[src/rtl/cpu_step_ctrl_pkg.sv]
// Shared definitions for the run/step sequencer: state encodings and a width helper.
package cpu_step_ctrl_pkg;

    typedef enum logic [1:0] {
        ST_HALT = 2'b00,
        ST_RUN  = 2'b01,
        ST_STEP = 2'b10,
        ST_BRK  = 2'b11
    } state_t;

    // Counter width able to hold 0..n-1, never narrower than one bit.
    function automatic int unsigned cnt_width(input int unsigned n);
        return (n > 1) ? $clog2(n) : 1;
    endfunction

endpackage

[src/rtl/cpu_step_ctrl_btn_debounce.sv]
// Push-button conditioner: 2-flop synchronizer, stability counter, debounced level
// and a one-cycle pulse on each accepted 0->1 transition.
module btn_debounce
    import cpu_step_ctrl_pkg::*;
#(
    parameter int unsigned DEBOUNCE_CYCLES = 1_000_000
) (
    input  logic clk,
    input  logic rst_n,
    input  logic btn_i,
    output logic rise_o
);

    localparam int unsigned CW = cnt_width(DEBOUNCE_CYCLES);

    logic [1:0]    sync_q, sync_d;
    logic [CW-1:0] cnt_q, cnt_d;
    logic          level_q, level_d;
    logic          rise_q, rise_d;

    always_ff @(posedge clk or negedge rst_n) begin
        if (!rst_n) begin
            sync_q  <= 2'b00;
            cnt_q   <= '0;
            level_q <= 1'b0;
            rise_q  <= 1'b0;
        end else begin
            sync_q  <= sync_d;
            cnt_q   <= cnt_d;
            level_q <= level_d;
            rise_q  <= rise_d;
        end
    end

    // The counter only runs while the synchronized input disagrees with the
    // accepted level; any agreement restarts the stability window.
    always_comb begin
        sync_d  = {sync_q[0], btn_i};
        cnt_d   = cnt_q;
        level_d = level_q;
        rise_d  = 1'b0;
        if (sync_q[1] == level_q) begin
            cnt_d = '0;
        end else if (cnt_q == CW'(DEBOUNCE_CYCLES - 1)) begin
            cnt_d   = '0;
            level_d = sync_q[1];
            rise_d  = sync_q[1];
        end else begin
            cnt_d = cnt_q + CW'(1);
        end
    end

    assign rise_o = rise_q;

endmodule

[src/rtl/cpu_step_ctrl.sv]
// Run/step sequencer producing the CPU clock-enable. Define BREAKPOINT_EN to
// build the PC breakpoint comparator and the BRK state.
module cpu_step_ctrl
    import cpu_step_ctrl_pkg::*;
#(
    parameter int unsigned RATE_DIV        = 10_000_000,
    parameter int unsigned DEBOUNCE_CYCLES = 1_000_000,
    parameter int unsigned PC_W            = 32,
    parameter int unsigned CNT_W           = 32
) (
    input  logic             clk,
    input  logic             rst_n,
    input  logic             run_i,
    input  logic             step_btn_i,
    input  logic [PC_W-1:0]  pc_i,
    input  logic [PC_W-1:0]  bp_addr_i,
    output logic             cpu_ce_o,
    output logic [1:0]       state_o,
    output logic             halted_o,
    output logic [CNT_W-1:0] instr_cnt_o
);

    localparam int unsigned TW = cnt_width(RATE_DIV);

    state_t           state_q, state_d;
    logic             ce_q, ce_d;
    logic             halted_q, halted_d;
    logic [CNT_W-1:0] cnt_q, cnt_d;
    logic [TW-1:0]    tick_q, tick_d;
    logic             step_pulse;
    logic             tick_wrap;
    logic             bp_hit;

    btn_debounce #(
        .DEBOUNCE_CYCLES (DEBOUNCE_CYCLES)
    ) u_btn (
        .clk    (clk),
        .rst_n  (rst_n),
        .btn_i  (step_btn_i),
        .rise_o (step_pulse)
    );

`ifdef BREAKPOINT_EN
    assign bp_hit = (pc_i == bp_addr_i);
`else
    logic unused_pc;
    assign unused_pc = ^{pc_i, bp_addr_i};
    assign bp_hit    = 1'b0;
`endif

    assign tick_wrap = (tick_q == TW'(RATE_DIV - 1));

    always_ff @(posedge clk or negedge rst_n) begin
        if (!rst_n) begin
            state_q  <= ST_HALT;
            ce_q     <= 1'b0;
            halted_q <= 1'b1;
            cnt_q    <= '0;
            tick_q   <= '0;
        end else begin
            state_q  <= state_d;
            ce_q     <= ce_d;
            halted_q <= halted_d;
            cnt_q    <= cnt_d;
            tick_q   <= tick_d;
        end
    end

    // Dropping run_i beats both a due ce and a breakpoint hit.
    always_comb begin
        state_d = state_q;
        case (state_q)
            ST_HALT: begin
                if (run_i)           state_d = ST_RUN;
                else if (step_pulse) state_d = ST_STEP;
            end
            ST_RUN: begin
                if (!run_i)                  state_d = ST_HALT;
                else if (tick_wrap && bp_hit) state_d = ST_BRK;
            end
            ST_STEP: state_d = ST_HALT;
            ST_BRK: begin
                if (!run_i)          state_d = ST_HALT;
                else if (step_pulse) state_d = ST_STEP;
            end
            default: state_d = ST_HALT;
        endcase
    end

    always_comb begin
        ce_d   = 1'b0;
        tick_d = '0;
        if (state_q == ST_RUN && run_i) begin
            if (tick_wrap) ce_d   = !bp_hit;
            else           tick_d = tick_q + TW'(1);
        end
        if (state_d == ST_STEP) ce_d = 1'b1;
        cnt_d    = ce_d ? cnt_q + CNT_W'(1) : cnt_q;
        halted_d = (state_d == ST_HALT) || (state_d == ST_BRK);
    end

    assign cpu_ce_o    = ce_q;
    assign state_o     = state_q;
    assign halted_o    = halted_q;
    assign instr_cnt_o = cnt_q;

endmodule
[config.mk]
export PLATFORM = ihp-sg13g2
export DESIGN_NAME = cpu_step_ctrl
export DESIGN_NICKNAME = d
export VERILOG_FILES = /design/src/rtl/cpu_step_ctrl_pkg.sv /design/src/rtl/cpu_step_ctrl_btn_debounce.sv /design/src/rtl/cpu_step_ctrl.sv
export SDC_FILE = /design/constraint.sdc
export NUM_CORES = 1
export LEC_CHECK = 0
export ABC_AREA = 1
export BUFFER_PORTS_ARGS = -buffer_cell sg13g2_buf_4
export CORE_MARGIN = 30
export CORE_UTILIZATION = 45
export CTS_CLUSTER_DIAMETER = 30
export DETAILED_ROUTE_END_ITERATION = 6
export GPL_TIMING_DRIVEN = 0
export PLACE_DENSITY = 0.8
export SYNTH_ARGS = -nofsm -noshare
export SYNTH_HDL_FRONTEND = slang
export SYNTH_SLANG_ARGS = --single-unit
[constraint.sdc]
create_clock -name clk -period 2.5 [get_ports clk]
set_clock_uncertainty 0.1 [all_clocks]
set_input_delay 0.25 -clock clk [delete_from_list [all_inputs] [get_ports clk]]
set_output_delay 0.25 -clock clk [all_outputs]
set_load 0.005 [all_outputs]
[ihp-sg13g2_excerpts/config.mk]
# Some lines of ihp-sg13g2/config.mk
# The design's config.mk overrides what is set with ?=.
export DONT_USE_CELLS += \
sg13g2_lgcp_1 \
sg13g2_sighold \
sg13g2_slgcp_1 \
sg13g2_dfrbp_2
export MIN_ROUTING_LAYER    ?= Metal2
export MAX_ROUTING_LAYER    ?= Metal5
[ihp-sg13g2_excerpts/tech.lef]
# Some lines of ihp-sg13g2/lef/sg13g2_tech.lef
LAYER Metal2
  TYPE ROUTING ;
  DIRECTION VERTICAL ;
  PITCH 0.48 ;
  WIDTH 0.20 ;
END Metal2
LAYER Metal3
  TYPE ROUTING ;
  DIRECTION HORIZONTAL ;
  PITCH 0.42 ;
  WIDTH 0.20 ;
END Metal3
LAYER Metal4
  TYPE ROUTING ;
  DIRECTION VERTICAL ;
  PITCH 0.48 ;
  WIDTH 0.20 ;
END Metal4
LAYER Metal5
  TYPE ROUTING ;
  DIRECTION HORIZONTAL ;
  PITCH 0.42 ;
  WIDTH 0.20 ;
END Metal5
# Some lines of ihp-sg13g2/lef/sg13g2_stdcell.lef
SITE CoreSite
  CLASS CORE ;
  SIZE 0.48 BY 3.78 ;
END CoreSite
[ihp-sg13g2_excerpts/setRC.tcl]
# Some lines of ihp-sg13g2/setRC.tcl
# Resistance in kohm and capacitance in pF, per um of wire. Final timing uses extracted values instead.
set_layer_rc -layer Metal2 -resistance 2.53519E-03 -capacitance 1.69121E-04
set_layer_rc -layer Metal3 -resistance 1.54329E-03 -capacitance 1.82832E-04
set_layer_rc -layer Metal4 -resistance 6.31424E-04 -capacitance 1.66454E-04
set_layer_rc -layer Metal5 -resistance 6.84051E-04 -capacitance 8.57431E-05
set_wire_rc -signal -resistance 2.07259E-03 -capacitance 1.73072E-04
set_wire_rc -clock -resistance 2.48603E-03 -capacitance 1.44812E-04
[ihp-sg13g2_excerpts/cells.lib]
/* Excerpt of the cell library that the flow read, with its values unchanged. It holds, for a
   selection of cell families, the type with the most instances after synthesis of run 1. Some cells
   of the worst setup path after layout of run 1 are included. Delay tables are given for some arcs
   of that path. The other tables are samples, cut to their first index points. Everything else is
   left out. */
/* ihp-sg13g2/lib/sg13g2_stdcell_typ_1p20V_25C.lib */
library (sg13g2_stdcell_typ_1p20V_25C) {
  delay_model : table_lookup;
  capacitive_load_unit (1,pf);
  leakage_power_unit : "1pW";
  time_unit : "1ns";
  voltage_unit : "1V";
  input_threshold_pct_fall : 50;
  input_threshold_pct_rise : 50;
  nom_temperature : 25;
  nom_voltage : 1.2;
  output_threshold_pct_fall : 50;
  output_threshold_pct_rise : 50;
  slew_lower_threshold_pct_fall : 20;
  slew_lower_threshold_pct_rise : 20;
  slew_upper_threshold_pct_fall : 80;
  slew_upper_threshold_pct_rise : 80;
  operating_conditions (sg13g2_stdcell_typ_1p20V_25C) {
    process : 1;
    temperature : 25;
    voltage : 1.2;
  }
  lu_table_template (TIMING_DELAY_7x7ds1) {
    variable_1 : input_net_transition;
    variable_2 : total_output_net_capacitance;
  }
  power_lut_template (passive_POWER_7x1ds1) {
    variable_1 : input_transition_time;
  }
  cell (sg13g2_and2_1) {
    area : 9.072;
    pin (X) {
      direction : "output";
      function : "(A*B)";
      timing () {
        related_pin : "A";
        timing_sense : positive_unate;
        timing_type : combinational;
        cell_fall (TIMING_DELAY_7x7ds1) {
          index_1 ("0.0186, 0.0966, 0.174, 0.3294, 0.6408, 1.263, 2.5074");
          index_2 ("0.001, 0.0234, 0.039, 0.0648, 0.108, 0.18, 0.3");
          values ( \
            "0.0563805, 0.112298, 0.147222, 0.204624, 0.300712, 0.460432, 0.726591", \
            "0.0899375, 0.147249, 0.182314, 0.239771, 0.335786, 0.49548, 0.761665", \
            "0.110853, 0.169767, 0.205039, 0.262522, 0.358589, 0.518246, 0.784509", \
            "0.140165, 0.202738, 0.237988, 0.295713, 0.391837, 0.551474, 0.817923", \
            "0.17905, 0.249424, 0.284744, 0.342241, 0.438109, 0.597907, 0.863936", \
            "0.227488, 0.309959, 0.347951, 0.405457, 0.50094, 0.660734, 0.925887", \
            "0.285461, 0.388652, 0.430163, 0.490395, 0.588358, 0.747735, 1.01289" \
          );
        }
      }
    }
    pin (A) {
      direction : "input";
      capacitance : 0.00254256;
    }
    pin (B) {
      direction : "input";
      capacitance : 0.00253612;
    }
  }
  cell (sg13g2_dfrbpq_1) {
    area : 48.9888;
    cell_leakage_power : 510.516;
    pin (Q) {
      direction : "output";
      function : "IQ";
    }
    pin (CLK) {
      direction : "input";
      capacitance : 0.00276968;
      internal_power () {
        rise_power (passive_POWER_7x1ds1) {
          index_1 ("0.0186, 0.0966");
          values ( \
            "0.0110468, 0.0106605" \
          );
        }
      }
    }
    pin (D) {
      direction : "input";
      capacitance : 0.00141962;
    }
    pin (RESET_B) {
      direction : "input";
      capacitance : 0.00508666;
    }
    ff (IQ,IQN) {
      clear : "RESET_B'";
      clocked_on : "CLK";
      next_state : "D";
    }
  }
  cell (sg13g2_inv_1) {
    area : 5.4432;
    cell_leakage_power : 63.0032;
    pin (Y) {
      direction : "output";
      function : "!(A)";
    }
    pin (A) {
      direction : "input";
      capacitance : 0.00286745;
    }
  }
  cell (sg13g2_inv_2) {
    area : 7.2576;
    pin (Y) {
      direction : "output";
      function : "!(A)";
      timing () {
        related_pin : "A";
        timing_sense : negative_unate;
        timing_type : combinational;
        cell_rise (TIMING_DELAY_7x7ds1) {
          index_1 ("0.0186, 0.0966, 0.174, 0.3294, 0.6408, 1.263, 2.5074");
          index_2 ("0.001, 0.0468, 0.078, 0.1296, 0.216, 0.36, 0.6");
          values ( \
            "0.0178818, 0.0843021, 0.127549, 0.198992, 0.318416, 0.517816, 0.849262", \
            "0.0336635, 0.126716, 0.171697, 0.243441, 0.362913, 0.562381, 0.893961", \
            "0.0413265, 0.160105, 0.210484, 0.285225, 0.40538, 0.604393, 0.936297", \
            "0.0504743, 0.212087, 0.275556, 0.362528, 0.490817, 0.692684, 1.02415", \
            "0.0607632, 0.287058, 0.372857, 0.486796, 0.641531, 0.862875, 1.20346", \
            "0.0707555, 0.383972, 0.507, 0.661913, 0.86813, 1.14253, 1.5285", \
            "0.0768273, 0.504002, 0.678295, 0.903117, 1.18919, 1.56176, 2.05379" \
          );
        }
      }
    }
    pin (A) {
      direction : "input";
      capacitance : 0.00567488;
    }
  }
  cell (sg13g2_nor2_1) {
    area : 7.2576;
    cell_leakage_power : 82.9235;
    pin (Y) {
      direction : "output";
      function : "!(A+B)";
    }
    pin (A) {
      direction : "input";
      capacitance : 0.00304068;
    }
    pin (B) {
      direction : "input";
      capacitance : 0.00291906;
    }
  }
  cell (sg13g2_nor3_2) {
    area : 16.3296;
    pin (Y) {
      direction : "output";
      function : "!(A+B+C)";
      timing () {
        related_pin : "C";
        timing_sense : negative_unate;
        timing_type : combinational;
        cell_rise (TIMING_DELAY_7x7ds1) {
          index_1 ("0.0186, 0.0966, 0.174, 0.3294, 0.6408, 1.263, 2.5074");
          index_2 ("0.001, 0.0468, 0.078, 0.1296, 0.216, 0.36, 0.6");
          values ( \
            "0.0462979, 0.253526, 0.390759, 0.617562, 0.997037, 1.62928, 2.68308", \
            "0.0695274, 0.282839, 0.420789, 0.648393, 1.02916, 1.66096, 2.71514", \
            "0.0837911, 0.313448, 0.451341, 0.678827, 1.05892, 1.69223, 2.74592", \
            "0.103388, 0.372808, 0.514885, 0.74282, 1.1224, 1.75539, 2.80949", \
            "0.131708, 0.469908, 0.631673, 0.872589, 1.25616, 1.88833, 2.94145", \
            "0.171893, 0.606864, 0.806901, 1.08925, 1.50625, 2.1514, 3.20189", \
            "0.229713, 0.794729, 1.05377, 1.40776, 1.91268, 2.63493, 3.73142" \
          );
        }
      }
    }
    pin (A) {
      direction : "input";
      capacitance : 0.00575969;
    }
    pin (B) {
      direction : "input";
      capacitance : 0.0057518;
    }
    pin (C) {
      direction : "input";
      capacitance : 0.00557185;
    }
  }
}
Word-level counts from Yosys, hierarchy flattened

Cells that the tools add are included.
Widths: inputs -> output; s select.

Add/sub/neg operators: 3
Multipliers: 0
Div/mod/pow operators: 0
Magnitude comparators: 0
Equality and inequality tests: 8
Shifts and indexed selects: 0
Muxes and demuxes: 14
Bitwise logic cells: 1
Reductions and logical operators: 5

Operator list:

| cell                  | count |
|---|---|
| $mux 24               | 2 |
| $mux 20               | 2 |
| $add 32x1->32 const B | 1 |
| $add 24x1->24 const B | 1 |
| $eq 24x24->1 const B  | 1 |
| $add 20x1->20 const B | 1 |
| $eq 20x20->1 const B  | 1 |
| $eq 2x2->1 const B    | 4 |
| $mux 2                | 4 |
| $pmux 2 s4            | 1 |
| $mux 1                | 5 |
| $logic_not 2->1       | 2 |
| $eq 2x1->1 const B    | 1 |
| $reduce_and 2->1      | 1 |
| $eq 1x1->1            | 1 |
| $logic_and 1x1->1     | 1 |
| $logic_or 1x1->1      | 1 |
| $not 1->1             | 1 |

Bits in registers: 84
Bits in latches: 0
Memory bits (writable): 0
Bits in read-only memories: 0
Input port bits: 68
Output and inout port bits: 36
Logic and storage cells: 40
Memories: 0

Depth between registers and ports, before layout

Gate-level depths: netlist of run 1.

Word-level depth: 5
Gate-level depth with buffers: 19

Cells and area by module

A second synthesis of run 1 with hierarchy kept.

Cell total of the unflattened synthesis: 386
Area total of the unflattened synthesis: 6720.5 µm²

By module, submodules not included:

| module        | times used | cells each | area each (µm²) | sequential area each (µm²) |
|---|---|---|---|---|
| cpu_step_ctrl | 1          | 273        | 4797.3          | 2939.3 |
| btn_debounce  | 1          | 113        | 1923.3          | 1175.7 |

Worst setup path before layout of run 1

Ideal clock, no wire load.

Path type: reg-to-reg
Start point: register tick_q[2]
End point: register tick_q[23]
Data arrival time: 1.637 ns
Required time: 2.281 ns
Slack: 0.644 ns
Cell stages (with the launch flop): 12
Path buffers: 0
Period minus slack after synthesis: 1.856 ns
Path through: dfrbpq_1 -> inv_8 -> nor3_2 -> nand4_1 -> nor3_2 -> nand4_1 -> nor3_2 -> nand4_1 -> nor3_2 -> nand3_1 -> nand2_1 -> nor2b_2

Cells in the longest elaborated chain, start to end: 3
Elaborated cells on any way between the ends: 4

Ends and longest elaborated chain:

| element                                       | line                                     | text |
|---|---|---|
| start: declaration                            | cpu_step_ctrl.sv:29                      | `logic [TW-1:0] tick_q, tick_d;` |
| start signal: assignment                      | cpu_step_ctrl.sv:65                      | `tick_q <= tick_d;` |
| $add 24x1->24 or $eq 24x24->1 (tied branches) | cpu_step_ctrl.sv:95, cpu_step_ctrl.sv:51 |  |
| $mux 24 (*)                                   | cpu_step_ctrl.sv:94                      | `if (tick_wrap) ce_d = !bp_hit;` |
| $mux 24 (*)                                   | cpu_step_ctrl.sv:93                      | `if (state_q == ST_RUN && run_i) begin` |
| net tick_d[23]                                | cpu_step_ctrl.sv:29                      |  |

Mark *: on every way through the listed nets, which the timed path passes. The rest lies on a longest branch.
A chain may end at the register's enable or synchronous reset.

Worst setup path after layout of run 1

Start point: register tick_q[2]
End point: register cnt_q[19], in the netlist instr_cnt_o[19]

Cells in the longest elaborated chain, start to end: 4

Ends and longest elaborated chain:

| element                | line                | text |
|---|---|---|
| $eq 24x24->1           | cpu_step_ctrl.sv:51 | `assign tick_wrap = (tick_q == TW'(RATE_DIV - 1));` |
| $mux 1                 | cpu_step_ctrl.sv:94 |  |
| $mux 1                 | cpu_step_ctrl.sv:93 |  |
| $mux 1                 | cpu_step_ctrl.sv:97 | `if (state_d == ST_STEP) ce_d = 1'b1;` |
| net ce_d               | cpu_step_ctrl.sv:26 | `logic ce_q, ce_d;` |
| end signal: assignment | cpu_step_ctrl.sv:64 | `cnt_q <= cnt_d;` |
| end: declaration       | cpu_step_ctrl.sv:28 | `logic [CNT_W-1:0] cnt_q, cnt_d;` |

The timed path passes the listed nets, and every way through them passes these cells.

Cells and area after synthesis of run 1, for the excerpt's cell types

Cells by type:

| cell type        | count | area of all instances (µm²) |
|---|---|---|
| dfrbpq_1         | 84    | 4115.1 |
| nor2_1           | 57    | 413.7 |
| inv_1            | 53    | 288.5 |
| nor3_2           | 8     | 130.6 |
| and2_1           | 4     | 36.3 |
| inv_2            | 1     | 7.3 |
| other types (19) | 190   | 1848.9 |
| total            | 397   | 6840.3 |

Slew, load and delay along the final worst setup path of run 1

Extracted parasitics: loads include the wires, and delays are computed at the effective capacitance, not at the whole load.

Path type: reg-to-reg
Launch clock arrival: 0.3292 ns

Arc by arc:

| cell type | pins   | edges      | input wire delay (ns) | input transition (ns) | fanout | load capacitance (pF) | arc delay (ns) |
|---|---|---|---|---|---|---|---|
| dfrbpq_1  | CLK->Q | rise->rise | 0.0000                | 0.0334                | 2      | 0.0284                | 0.2424 |
| inv_8     | A->Y   | rise->fall | 0.0004                | 0.1208                | 2      | 0.0124                | 0.0392 |
| nor3_2    | A->Y   | fall->rise | 0.0002                | 0.0268                | 4      | 0.0180                | 0.1486 |
| nand4_1   | A->Y   | rise->fall | 0.0003                | 0.1461                | 3      | 0.0185                | 0.2474 |
| inv_2     | A->Y   | fall->rise | 0.0002                | 0.2387                | 4      | 0.0173                | 0.0937 |
| nand3_1   | B->Y   | rise->fall | 0.0001                | 0.0772                | 1      | 0.0064                | 0.1069 |
| nand2_2   | A->Y   | fall->rise | 0.0001                | 0.1003                | 8      | 0.0540                | 0.1399 |
| nand2_2   | A->Y   | rise->fall | 0.0021                | 0.1240                | 2      | 0.0098                | 0.0776 |
| nor2b_1   | A->Y   | fall->rise | 0.0000                | 0.0677                | 3      | 0.0121                | 0.1194 |
| nand2_1   | A->Y   | rise->fall | 0.0001                | 0.1200                | 2      | 0.0127                | 0.1190 |
| nor3_2    | C->Y   | fall->rise | 0.0001                | 0.0967                | 4      | 0.0204                | 0.1597 |
| nand3_1   | A->Y   | rise->fall | 0.0003                | 0.1636                | 1      | 0.0056                | 0.1168 |
| buf_2     | A->X   | fall->fall | 0.0001                | 0.0903                | 7      | 0.0383                | 0.1452 |
| nand3b_1  | A_N->Y | fall->fall | 0.0002                | 0.0715                | 2      | 0.0101                | 0.1535 |
| and2_1    | A->X   | fall->fall | 0.0001                | 0.1248                | 1      | 0.0057                | 0.1096 |

Data arrival time: 2.3528 ns
Required time: 2.6166 ns
Slack: 0.2638 ns

==> metrics list, run 1 <==
- Result of the run: complete, but fails checks
* Violations in the final reports: fanout limit
- Max-slew violations: 0
- Dividing the final minimum period by the clock period gives 0.894.
* Worst vdd ir: about 3000 uV
* Cell area after placement: 7520 sq um
- The count of buffers added on input and output ports is 39.
- Static power due to leakage: between 400 and 500 nW
* Iteration-0 DRC Markers: 85
* Clk pin slew, worst setup/hold paths: about 0.030 ns
- Total non-filler cell area in the finished layout: roughly 8000 sq um
- Worst-case headroom to the max-slew limit: 0.880
- Library cells used by synthesis: 25
* Max Fclk: ~450 MHz
- Setup violations remaining at the end of the flow were counted as 0.
- The clock tree synthesis step divided the H-tree into 4 levels.
- The number of nets in the synthesized netlist is ~470.
- The region available for standard cell placement spans about 15,000 sq um.
* Die X: between 150 and 200 microns
- Fin Setup TNS: 0 ns
- # Taps: 0
- Synthesis produced a netlist whose cell count is approximately 400.
- Crit start category: flip-flop
* Via count of the first global-routing pass: 2,883
* GRT Overall Usage: 0.0454
- The clock period could shrink to 2.24 ns.
- DRT antenna net count: 0
* Antenna diode count: 0
- The cell family contributing the most delay on the critical path is simple AND/OR/NAND/NOR gates.
- The critical path is of the flip-flop to flip-flop type.
- Summed over all layers, the routed wires come to 10,900 microns.
- Entering global routing, the biggest net connects 17 pins.
- The later pin in the worst-skew pair is clocked with a latency of ~0.33 ns.
- Std-Cell Rows: 32
* GP Congestion: ~0.5
* Pins over their fanout limit: 1
- After synthesis the cells add up to ~6800 sq um.
* # IOs: 104
* Wire length per cell after detailed routing: around 23 microns
- CP Cell Sequence: inv_8 > nor3_2 > nand4_1 > inv_2 > nand3_1 > nand2_2 > nand2_2 > nor2b_1 > nand2_1 > nor3_2 > nand3_1 > buf_2 > nand3b_1 > and2_1
- The critical path contains buffers and inverters numbering 3 combined.
- Grt ovf: 0
- Initial antenna violation count: 0
* Number of buffers added by the clock tree synthesis step: 17
- In this run the power density over the cells is about 370 nW/um^2.
* Worst Tran Pin Value: between 0.3 and 0.4 ns
- For this run, design rule violations remaining after detail routing come to 0.
- Crit-path max cell delay: around 0.25 ns
- Master of the slowest instance on the critical path: sg13g2_nand4_1
- Routed vias: roughly 2,800
* Clock root buffer: sg13g2_buf_4
* Dpl hpwl: about 8600 microns
- Synthesis warning total: 1
- Ratio of cells with drive above 1 in the final layout: 0.168
- The average instance in the mapped netlist occupies around 17 sq um.
- After synthesis the netlist holds a flip-flop and latch count of 84.
- The worst register-to-register path has a setup slack of between 0.2 and 0.3 ns.
* Capturing element type of the critical path: flip-flop
- For this run, the register share of the synthesized area comes to 0.602.
- Clock Sinks: between 80 and 90
* Worst-case hold slack: between 0.03 and 0.04 ns
- Number of max-cap violations: 0
- CTS tree: built
- Hold violation total from the final report: 0
- Required time of the critical path: 2.62 ns
- Arrival time of the worst setup path: around 2.4 ns
* Worst hold-check path type: primary input to flip-flop
- The floorplan step set the die height to roughly 180 microns.
* Critical path peak fanout: 8
- The first global-routing pass estimated about 18,000 microns of wire.
* Buffer depth of the longest clock path: 2
- Final net count: 540
- After clock tree synthesis, the repair step resized 0 gates.
- Relative to the synthesized area, the layout overhead comes to 16.9%.
- Setup repair after global routing missed its margin: false
- The first detailed-routing pass ran for 4 iterations.
- Initial cell density of the core: 0.460
- The die covers roughly 34,000 sq um.
- Using the TritonRoute via totals, the vias-per-cell ratio works out to just under 6.
- Predominant post-synthesis flop cell: sg13g2_dfrbpq_1
-- state kept, by name (all words and copies together) (netlist names) --
name	cells
cpu_ce_o	1
tick_q	24
u_btn.level_q	1
u_btn.rise_o	1
u_btn.cnt_q	20
instr_cnt_o	32
halted_o	1
state_o	2
u_btn.sync_q	2
-- kinds of logic after synthesis --
kind of cell,Yosys count,synth area share
flip-flops,84,0.602
AND/OR/NAND/NOR,212,0.272
XOR/XNOR,25,0.0531
buffers and inverters,58,0.0493
AO/OA/AOI/OAI,18,0.0239
-- metal layers --
metal   vias up  routed length [microns]  GRT usage
Metal1     1499                        -          -
Metal3       62                     4410     0.0712
Metal2     1228                     6180      0.115
Metal5        -                        0          0
Metal4        0                      306          0
-- placed cells by master (no fill, tap or decap), drive strengths merged --
master | Yosys | final
nor2b | 16 | 16
a21oi | 7 | 7
nand2 | 55 | 55
and2 | 4 | 4
xor2 | 10 | 10
buf | 3 | 75
o21ai | 11 | 11
and3 | 2 | 2
dfrbpq | 84 | 84
nand2b | 1 | 1
nand3b | 1 | 1
nor2 | 59 | 59
dlygate4sd3 | 0 | 1
nand4 | 6 | 6
nor3 | 46 | 46
nand3 | 14 | 14
inv | 55 | 67
nor4 | 8 | 8
xnor2 | 15 | 15
-- final timing paths --
path	from	to	cells after the start
worst max-delay path	tick_q[2]	instr_cnt_o[19]	14
worst min-delay path	run_i	state_o[0]	3
worst max register to register	tick_q[2]	instr_cnt_o[19]	14
worst min register to register	u_btn.sync_q[0]	u_btn.sync_q[1]	0
max in group asynchronous	rst_n	tick_q[4]	4
min in group asynchronous	rst_n	u_btn.cnt_q[4]	2
-- worst min-delay path: stages --
cell and delay [ns]:
sg13g2_buf_4 0.06, sg13g2_nand2_1 0.06, sg13g2_nand2_1 0.06
-- timing repair --
item                      CTS  global route
hold buffers                1             0
hold endpoints to repair    1             0
setup buffers               0             0
-- through the flow --
step	setup slack, ns	utilization	std cells	power, W
finish	0.264	0.538	482	0.00292
global route	0.0599	0.538	482	0.00301
CTS	0.260	0.538	482	0.00295
detailed placement	0.280	0.506	452	0.00211
global placement	0.399	0.498	436	0.00210
floorplan	0.644	-	397	0.00199
-- report_power, final --
part,internal (W),switching [W]
clock network,0.000496,0.000340
registers,0.00188,0.0000421
logic,0.0000884,0.0000730
-- area by class of cell --
cell class,instances,area (sq um)
fillers,790,6870
plain buffers,3,23.6
multi-input cells,255,2390
flip-flops and latches,84,4120
clock inverters,12,65.3
inverters,55,314
repair buffers,56,699
clock buffers,17,392
-- synthesized netlist by cell type, types with 2 or more instances --
| cell | count | area, sq um |
|---|---|---|
| sg13g2_nor2b_1 | 10 | 90.7 |
| sg13g2_xor2_1 | 10 | 145 |
| sg13g2_nor2_2 | 2 | 21.8 |
| sg13g2_dfrbpq_1 | 84 | 4120 |
| sg13g2_and3_1 | 2 | 25.4 |
| sg13g2_nor2_1 | 57 | 414 |
| sg13g2_inv_1 | 53 | 288 |
| sg13g2_o21ai_1 | 11 | 99.8 |
| sg13g2_xnor2_1 | 15 | 218 |
| sg13g2_nor2b_2 | 6 | 76.2 |
| sg13g2_nand4_1 | 6 | 65.3 |
| sg13g2_nand3_1 | 14 | 127 |
| sg13g2_nand2_1 | 49 | 356 |
| sg13g2_nor3_1 | 38 | 345 |
| sg13g2_buf_1 | 2 | 14.5 |
| sg13g2_nand2_2 | 6 | 65.3 |
| sg13g2_nor4_1 | 8 | 87.1 |
| sg13g2_and2_1 | 4 | 36.3 |
| sg13g2_nor3_2 | 8 | 131 |
| sg13g2_a21oi_1 | 7 | 63.5 |
Power figures use the tool's default switching activity.
==> inputs of run 2 (changes only) <==
--- a/config.mk
+++ b/config.mk
@@ -10,8 +10,8 @@
 export CORE_MARGIN = 30
 export CORE_UTILIZATION = 45
 export CTS_CLUSTER_DIAMETER = 30
+export CTS_CLUSTER_SIZE = 7
 export DETAILED_ROUTE_END_ITERATION = 6
-export GPL_TIMING_DRIVEN = 0
 export PLACE_DENSITY = 0.8
 export SYNTH_ARGS = -nofsm -noshare
 export SYNTH_HDL_FRONTEND = slang
==> constraint.sdc (replaced) <==
create_clock -name clk -period 2.1 [get_ports clk]
set_clock_uncertainty 0.1 [all_clocks]
set_input_delay 0.21 -clock clk [delete_from_list [all_inputs] [get_ports clk]]
set_output_delay 0.21 -clock clk [all_outputs]
set_load 0.005 [all_outputs]
==> metrics list, run 2 (synthesis results as in run 1) <==
- Result of the run: complete, but fails checks
- The checks that failed: fanout limit.
- The first-pass GRT wire length is 17,300 microns (-2.1%).
* Power density of the placed cells: 428 nW/um^2 (+17%)
* Die area: 33,600 sq um (unchanged)
* Vert. Die Dim: 183 microns (unchanged)
- The count of antenna diodes in the layout is 0 (unchanged).
- The library cell used most frequently in the layout, excluding fill and tap cells, is sg13g2_dfrbpq_1.
- The number of pins exceeding their max-slew limit in the final report came to 0 (unchanged).
- The vias per cell is 5.53 (-4.5%).
- The worst-case headroom to the max-slew limit was 0.887 (+0.00736).
- The final wirelength was 10,600 microns (-3.0%).
- Leading cell types in the layout, fill and taps excluded: sg13g2_dfrbpq_1 (83), sg13g2_inv_1 (65), sg13g2_nor2_1 (56)
- Setup CP Type: flip-flop to flip-flop
- The core area is 14,900 sq um (unchanged).
- Iteration-0 DRC Markers: 64 (-25%)
- Worst hold-check path type: flip-flop to flip-flop
- DRT antenna net count: 0 (unchanged)
* Die X: 183 microns (unchanged)
* Static power due to leakage: 467 nW (-2.3%)
- From synthesis to final layout, the design area changed by 19.7%.
- Final net count: 555 (+2.8%)
- Final worst path period need: 1.91 ns (-0.324 ns)
- TritonCTS built the clock tree.
- Fin crit share: 0.911 (+0.0163)
- The worst endpoint required time was 2.21 ns (-0.41 ns).
- The final worst hold slack came to 0.0937 ns (+0.0556 ns).
- Max Fclk: 523 MHz (+17%)
* DRT Pass-1 Iters: 4 (unchanged)
- Worst Hold Launch: u_btn.sync_q[0]
* Std-Cell Rows: 32 (unchanged)
* Worst Tran Pin Value: 0.283 ns (-0.0185 ns)
* Endpoints failing setup: 0 (unchanged)
- The worst setup path is launched from a flip-flop.
- Arrival time of the worst setup path: 2.02 ns (-0.33 ns)
- The layout cell share with drive strength beyond 1 is 0.193 (+0.0251).
* Grt ovf: 0 (unchanged)
- Maximum number of pins on one net before global-route repair: 17 (unchanged)
- GRT Overall Usage: 0.0447 (-0.000725)
- Clk pin slew, worst setup/hold paths: 0.03 ns (about the same)
- Crit-path max cell delay: 0.20 ns (-0.05 ns)
- # Taps: 0 (unchanged)
- Number of max-cap violations: 0 (unchanged)
- The cell sitting at the root of the clock tree is a sg13g2_buf_4.
* Critical path peak fanout: 3 (-5)
* Clock Sinks: 84 (unchanged)
* Number of design rule violations left after detail routing: 0 (unchanged)
- Largest register FFs: 32 (unchanged)
- Port Buffer Count: 39 (unchanged)
- CP Cell Sequence: nand2_2 > nor2b_2 > nand2_1 > nor2b_2 > nand2_2 > nor2b_2 > nand2_1 > nor2_2 > nand2_1 > nor2b_2 > nand2_2 > nor2b_2 > nand2_2 > nor2_2 > nand2_2 > nor2_2 > nand2_1 > xor2_1 > nor2_1
* Worst vdd ir: 4520 uV (+47%)
- Skew-Pair Late Insertion Delay: 0.34 ns (about the same)
- The number of buffers inserted during clock tree synthesis is 17 (unchanged).
- Routed vias: 2,747 (-1.5%)
- The number of global-route vias before repair is 2,840 (-1.5%).
- The I/O pin total was 104 (unchanged).
- The initial antenna violation count was 0 (unchanged).
* GP Congestion: 0.504 (+0.34%)
- The overall power is 0.00350 W (+20%).
- Pins over their fanout limit: 1 (unchanged)
- The maximum clock insertion buffer count is 2 (unchanged).
- The most critical setup path has its startpoint at u_btn.cnt_q[0].
- The worst setup path is captured at a flip-flop.
- Beginning of the worst register-to-register path: u_btn.cnt_q[0]
- Initial cell density of the core: 0.460 (unchanged)
- The half-perimeter wire length of the detailed placement result was 8240 microns (-3.8%).
* Master of the slowest instance on the critical path: sg13g2_dfrbpq_1
- The count of filler cells inserted in the layout came to 792 (+0.25%).
* H-tree depth: 4 (unchanged)
- Wire length per cell after detailed routing: 21.3 microns (-5.9%)
* Hold violation total from the final report: 0 (unchanged)
-- run 2: changes by cell type in the layout (fill, tap and decap cells not counted), moves of 3 or more --
cell	change
sg13g2_buf_1	+9
sg13g2_nor4_1	-3
sg13g2_nand2_1	-4
sg13g2_buf_2	+4
sg13g2_nor4_2	+3
sg13g2_nand2_2	+4
-- run 2: what timing repair did --
| action | 4_1_cts | 5_1_grt |
|---|---|---|
| endpoints found under the setup margin | 0 | 22 |
| hold endpoints to repair | 6 | 0 |
| hold buffers | 3 | 0 |
| setup buffers | 0 | 4 |
| gates resized for setup | 0 | 12 |
-- run 2: power by group --
| group | internal [W] | switching, W |
|---|---|---|
| Sequential | 0.00224 | 0.0000441 |
| Clock | 0.000592 | 0.000416 |
| Combinational | 0.000111 | 0.0000968 |
-- run 2: path summary, 6_finish.rpt --
check,endpoint,slack (ns),cells after the start
min reg2reg,u_btn.sync_q[1],0.09,0
min,u_btn.sync_q[1],0.09,0
max reg2reg,u_btn.cnt_q[19],0.19,19
max in group asynchronous,u_btn.cnt_q[14],0.89,5
min in group asynchronous,instr_cnt_o[2],0.35,2
max,u_btn.cnt_q[19],0.19,19
-- run 2: per-stage QoR --
| step | worst slack [ns] | std cells | instance area [sq um] | TNS (ns) | util |
|---|---|---|---|---|---|
| after global routing | -0.0178 | 497 | 8190 | -0.0178 | 0.551 |
| after global placement | 0.164 | 461 | 7590 | 0 | 0.511 |
| after CTS | 0.0433 | 493 | 8100 | 0 | 0.545 |
| final | 0.187 | 497 | 8190 | 0 | 0.551 |
| after detailed placement | 0.0621 | 461 | 7590 | 0 | 0.511 |
| after floorplan | 0.244 | 397 | 6840 | 0 | - |
-- run 2: critical path, delay by kind of cell (launching register included) --
family | cells | cell delay, ns
and+or+nand+nor | 18 | 1.37
DFF | 1 | 0.20
xor gates and xnor gates | 1 | 0.11
-- run 2: per-layer routing --
layer | global-route usage | wire, microns | vias up | part of all wire
Metal3 | 0.0711 | 4540 | 21 | 0.43
Metal1 | - | - | 1533 | -
Metal5 | 0 | 0 | - | 0
Metal2 | 0.112 | 5970 | 1193 | 0.56
Metal4 | 0 | 66 | 0 | 0.0062
-- run 2: cell type report --
type | instances | area (sq um) | share of cell area
inverter | 55 | 314 | 0.0383
clock inverter | 12 | 65.3 | 0.00798
timing repair buffer | 74 | 856 | 0.105
clock buffer | 17 | 392 | 0.0479
sequential | 84 | 4120 | 0.503
multi-input combinational | 255 | 2450 | 0.299
==> inputs of run 3 (changes only) <==
--- a/config.mk
+++ b/config.mk
@@ -12,6 +12,7 @@
 export CTS_CLUSTER_DIAMETER = 30
 export CTS_CLUSTER_SIZE = 7
 export DETAILED_ROUTE_END_ITERATION = 6
+export GPL_TIMING_DRIVEN = 0
 export PLACE_DENSITY = 0.8
 export SYNTH_ARGS = -nofsm -noshare
 export SYNTH_HDL_FRONTEND = slang
==> metrics list, run 3 (synthesis results as in run 1) <==
* Endpoints failing setup: 1 (+1)
* Port Buffer Count: 39 (unchanged)
* Routing usage on Metal3: 0.0718 (+0.000720)
- The peak clock frequency supported by timing is 466 MHz (-11%).
- The tree is rooted in a sg13g2_buf_4.
* End point of the critical path: tick_q[4]
- Number of fillers in the final layout: 745 (-5.9%)
- Final design utilization: 0.575 (+0.0243)
- Beginning of the worst register-to-register path: tick_q[0]
* Worst Setup SP: tick_q[0]
- Worst hold-check path type: primary input to flip-flop
- The worst-skew pair later-pin latency came to 0.33 ns (about the same).
* Crit start category: flip-flop
- In the layout the commonest cells are sg13g2_dfrbpq_1 (81), sg13g2_buf_1 (76), sg13g2_inv_1 (65).
* Setup CP Type: flip-flop to flip-flop
- Setup slack of the most critical reg-to-reg path: -0.05 ns (-0.23 ns)
* Initial cell density of the core: 0.460 (unchanged)
* Via count of the first global-routing pass: 2,911 (+2.5%)
* Buffer depth of the longest clock path: 2 (unchanged)
- The layout cell share with drive strength beyond 1 is 0.188 (-0.00566).
- Core region area: 14,900 sq um (unchanged)
- The highest ir drop seen on vdd was 3680 uV (-19%).
- The critical path data arrival time came to 2.25 ns (+0.23 ns).
- The power density of the placed cells was 409 nW/um^2 (-4.4%).
- Setup repair after global routing missed its margin: true
* Final net count: 602 (+8.5%)
- The peak fanout along the critical path was 3 (unchanged).
- Initial antenna violation count: 0 (unchanged)
- The count of routing violations after the opening detailed-route iteration is 109 (+70%).
- The average detailed-routed wire length per instance was 22.4 microns (+5.4%).
- Die area: 33,600 sq um (unchanged)
- The first-pass detailed-route iteration total was 4 (unchanged).
- DRT antenna net count: 0 (unchanged)
- Grt ovf: 0 (unchanged)
- The largest net degree at the start of global routing was 17 (unchanged).
- Most used routing layer: Metal2
- Vert. Die Dim: 183 microns (unchanged)
- The number of pins exceeding their max-slew limit in the final report is 0 (unchanged).
- The multi-input logic area came to 2470 sq um (+0.89%).
* Std-Cell Rows: 32 (unchanged)
- The final estimated routing congestion in global placement is 0.502 (-0.34%).
- The total routing resource utilization after global routing was 0.0457 (+0.00102).
- Commonest non-fill, non-tap cell in the layout: sg13g2_dfrbpq_1
- The number of buffers inserted during clock tree synthesis was 17 (unchanged).
- STA classifies the critical path endpoint as a flip-flop.
- Worst Hold Launch: run_i
- Routed vias: 3,098 (+13%)
- Cell area after placement: 7520 sq um (-0.93%)
* Largest register FFs: 32 (unchanged)
- The fraction of the cycle the final worst path needs was 1.02 (+0.111).
* Violations in the final reports: fanout limit, setup timing
- The leakage power was 453 nW (-3.1%).
- Area taken by flip-flops and latches: 4120 sq um (about the same)
- Clk pin slew, worst setup/hold paths: 0.04 ns (about the same)
- The I/O pin total came to 104 (unchanged).
* Crit Reg-Reg Endpoint: tick_q[4]
* Total non-filler cell area in the finished layout: 8550 sq um (+4.4%)
* Number of design rule violations left after detail routing: 0 (unchanged)
- The final number of hold-violating endpoints was 0 (unchanged).
* Wire length of the first global-routing pass: 17,800 microns (+2.9%)
- Relative area change from synthesis to final layout: 25.0%
- The number of clock sinks seen by CTS was 84 (unchanged).
* H-tree depth: 4 (unchanged)
- The max-fanout violation count was 1 (unchanged).
- The run finished, with violations left.
* CTS tree: built
* GRT Metal4 Usage: 0.000528 (+0.000528)
- Instance count along the most critical hold path: 4 (+4)
- Post-Route WL: 12,200 microns (+15%)
* Antenna diode count: 0 (unchanged)
- Via/cell ratio: 5.69 (+3.0%)
- The die span in x was 183 microns (unchanged).
- The count of maximum capacitance violations is 0 (unchanged).
- Cells on worst reg2reg path: 24 (+5)
- The worst-case headroom to the max-slew limit is 0.864 (-0.0232).
- Global-route Metal2 utilization: 0.115 (+0.00317)
* Final worst path period need: 2.15 ns (+0.233 ns)
* Final worst-path setup slack: -0.0457 ns (-0.233 ns)
- The worst endpoint required time came to 2.21 ns (about the same).
* Worst Tran Pin Value: 0.341 ns (+0.0581 ns)
- The number of tap cells inserted is 0 (unchanged).
* Dpl hpwl: 8560 microns (+4.0%)
[run 3: area by class of cell]
type | instances | share of cell area
clock buffer | 17 | 0.0458
multi-input combinational | 255 | 0.289
buffer | 3 | 0.00339
timing repair buffer | 118 | 0.136
sequential | 84 | 0.482
clock inverter | 12 | 0.00764
inverter | 55 | 0.0367
[run 3: power by group]
| group | switching [W] | internal (W) | total [W] |
|---|---|---|---|
| Sequential | 0.0000505 | 0.00224 | 0.00229 |
| Combinational | 0.0000914 | 0.000107 | 0.000198 |
| Clock | 0.000411 | 0.000591 | 0.00100 |
[run 3: how the worst min path moves through the flow]
stage,to,slack [ns]
after floorplan,u_btn.sync_q[1],0.08
after global placement,u_btn.sync_q[1],0.09
after detailed placement,u_btn.sync_q[1],0.09
after CTS,halted_o,0.05
after global routing,halted_o,0.06
final,halted_o,0.07
[run 3: per-stage QoR]
stage               setup TNS (ns)  hold slack (ns)  cells  power (W)  worst slack [ns]
finish                     -0.0457           0.0736    544    0.00349           -0.0457
global route                -0.779           0.0624    544    0.00360            -0.213
CTS                       -0.00250           0.0536    488    0.00351          -0.00250
detailed placement          -0.859           0.0927    452    0.00251            -0.120
global placement         -0.000818           0.0931    436    0.00249         -0.000818
floorplan                        0           0.0836    397    0.00237             0.244
[run 3: routing by layer]
layer | up-vias | part of all wire | routed length [microns]
Metal1 | 1629 | - | -
Metal2 | 1388 | 0.59 | 7160
Metal3 | 81 | 0.39 | 4760
Metal4 | 0 | 0.023 | 278
Metal5 | - | 0 | 0
[run 3: worst max-delay path, stage by stage (launching register included)]
cell	delay (ns)
sg13g2_dfrbpq_2	0.20
sg13g2_nand2_2	0.06
sg13g2_nor3_2	0.14
sg13g2_buf_1	0.10
sg13g2_buf_1	0.07
sg13g2_buf_1	0.07
sg13g2_buf_1	0.07
sg13g2_buf_1	0.07
sg13g2_buf_1	0.06
sg13g2_buf_1	0.07
sg13g2_buf_1	0.09
sg13g2_buf_1	0.07
sg13g2_buf_1	0.07
sg13g2_buf_1	0.08
sg13g2_buf_1	0.08
sg13g2_buf_1	0.06
sg13g2_buf_1	0.06
sg13g2_buf_1	0.06
sg13g2_buf_1	0.06
sg13g2_buf_1	0.06
sg13g2_buf_1	0.07
sg13g2_buf_1	0.06
sg13g2_buf_1	0.08
sg13g2_nor2_1	0.05
sg13g2_nor3_2	0.07
[run 3: repair_timing]
item                                    4_1_cts  5_1_grt
pin swaps                                     2       18
setup buffers                                 5       56
endpoints found under the setup margin       12       20
resized for setup                             2       18
hold buffers                                  2        0
endpoints found under the hold margin         3        0
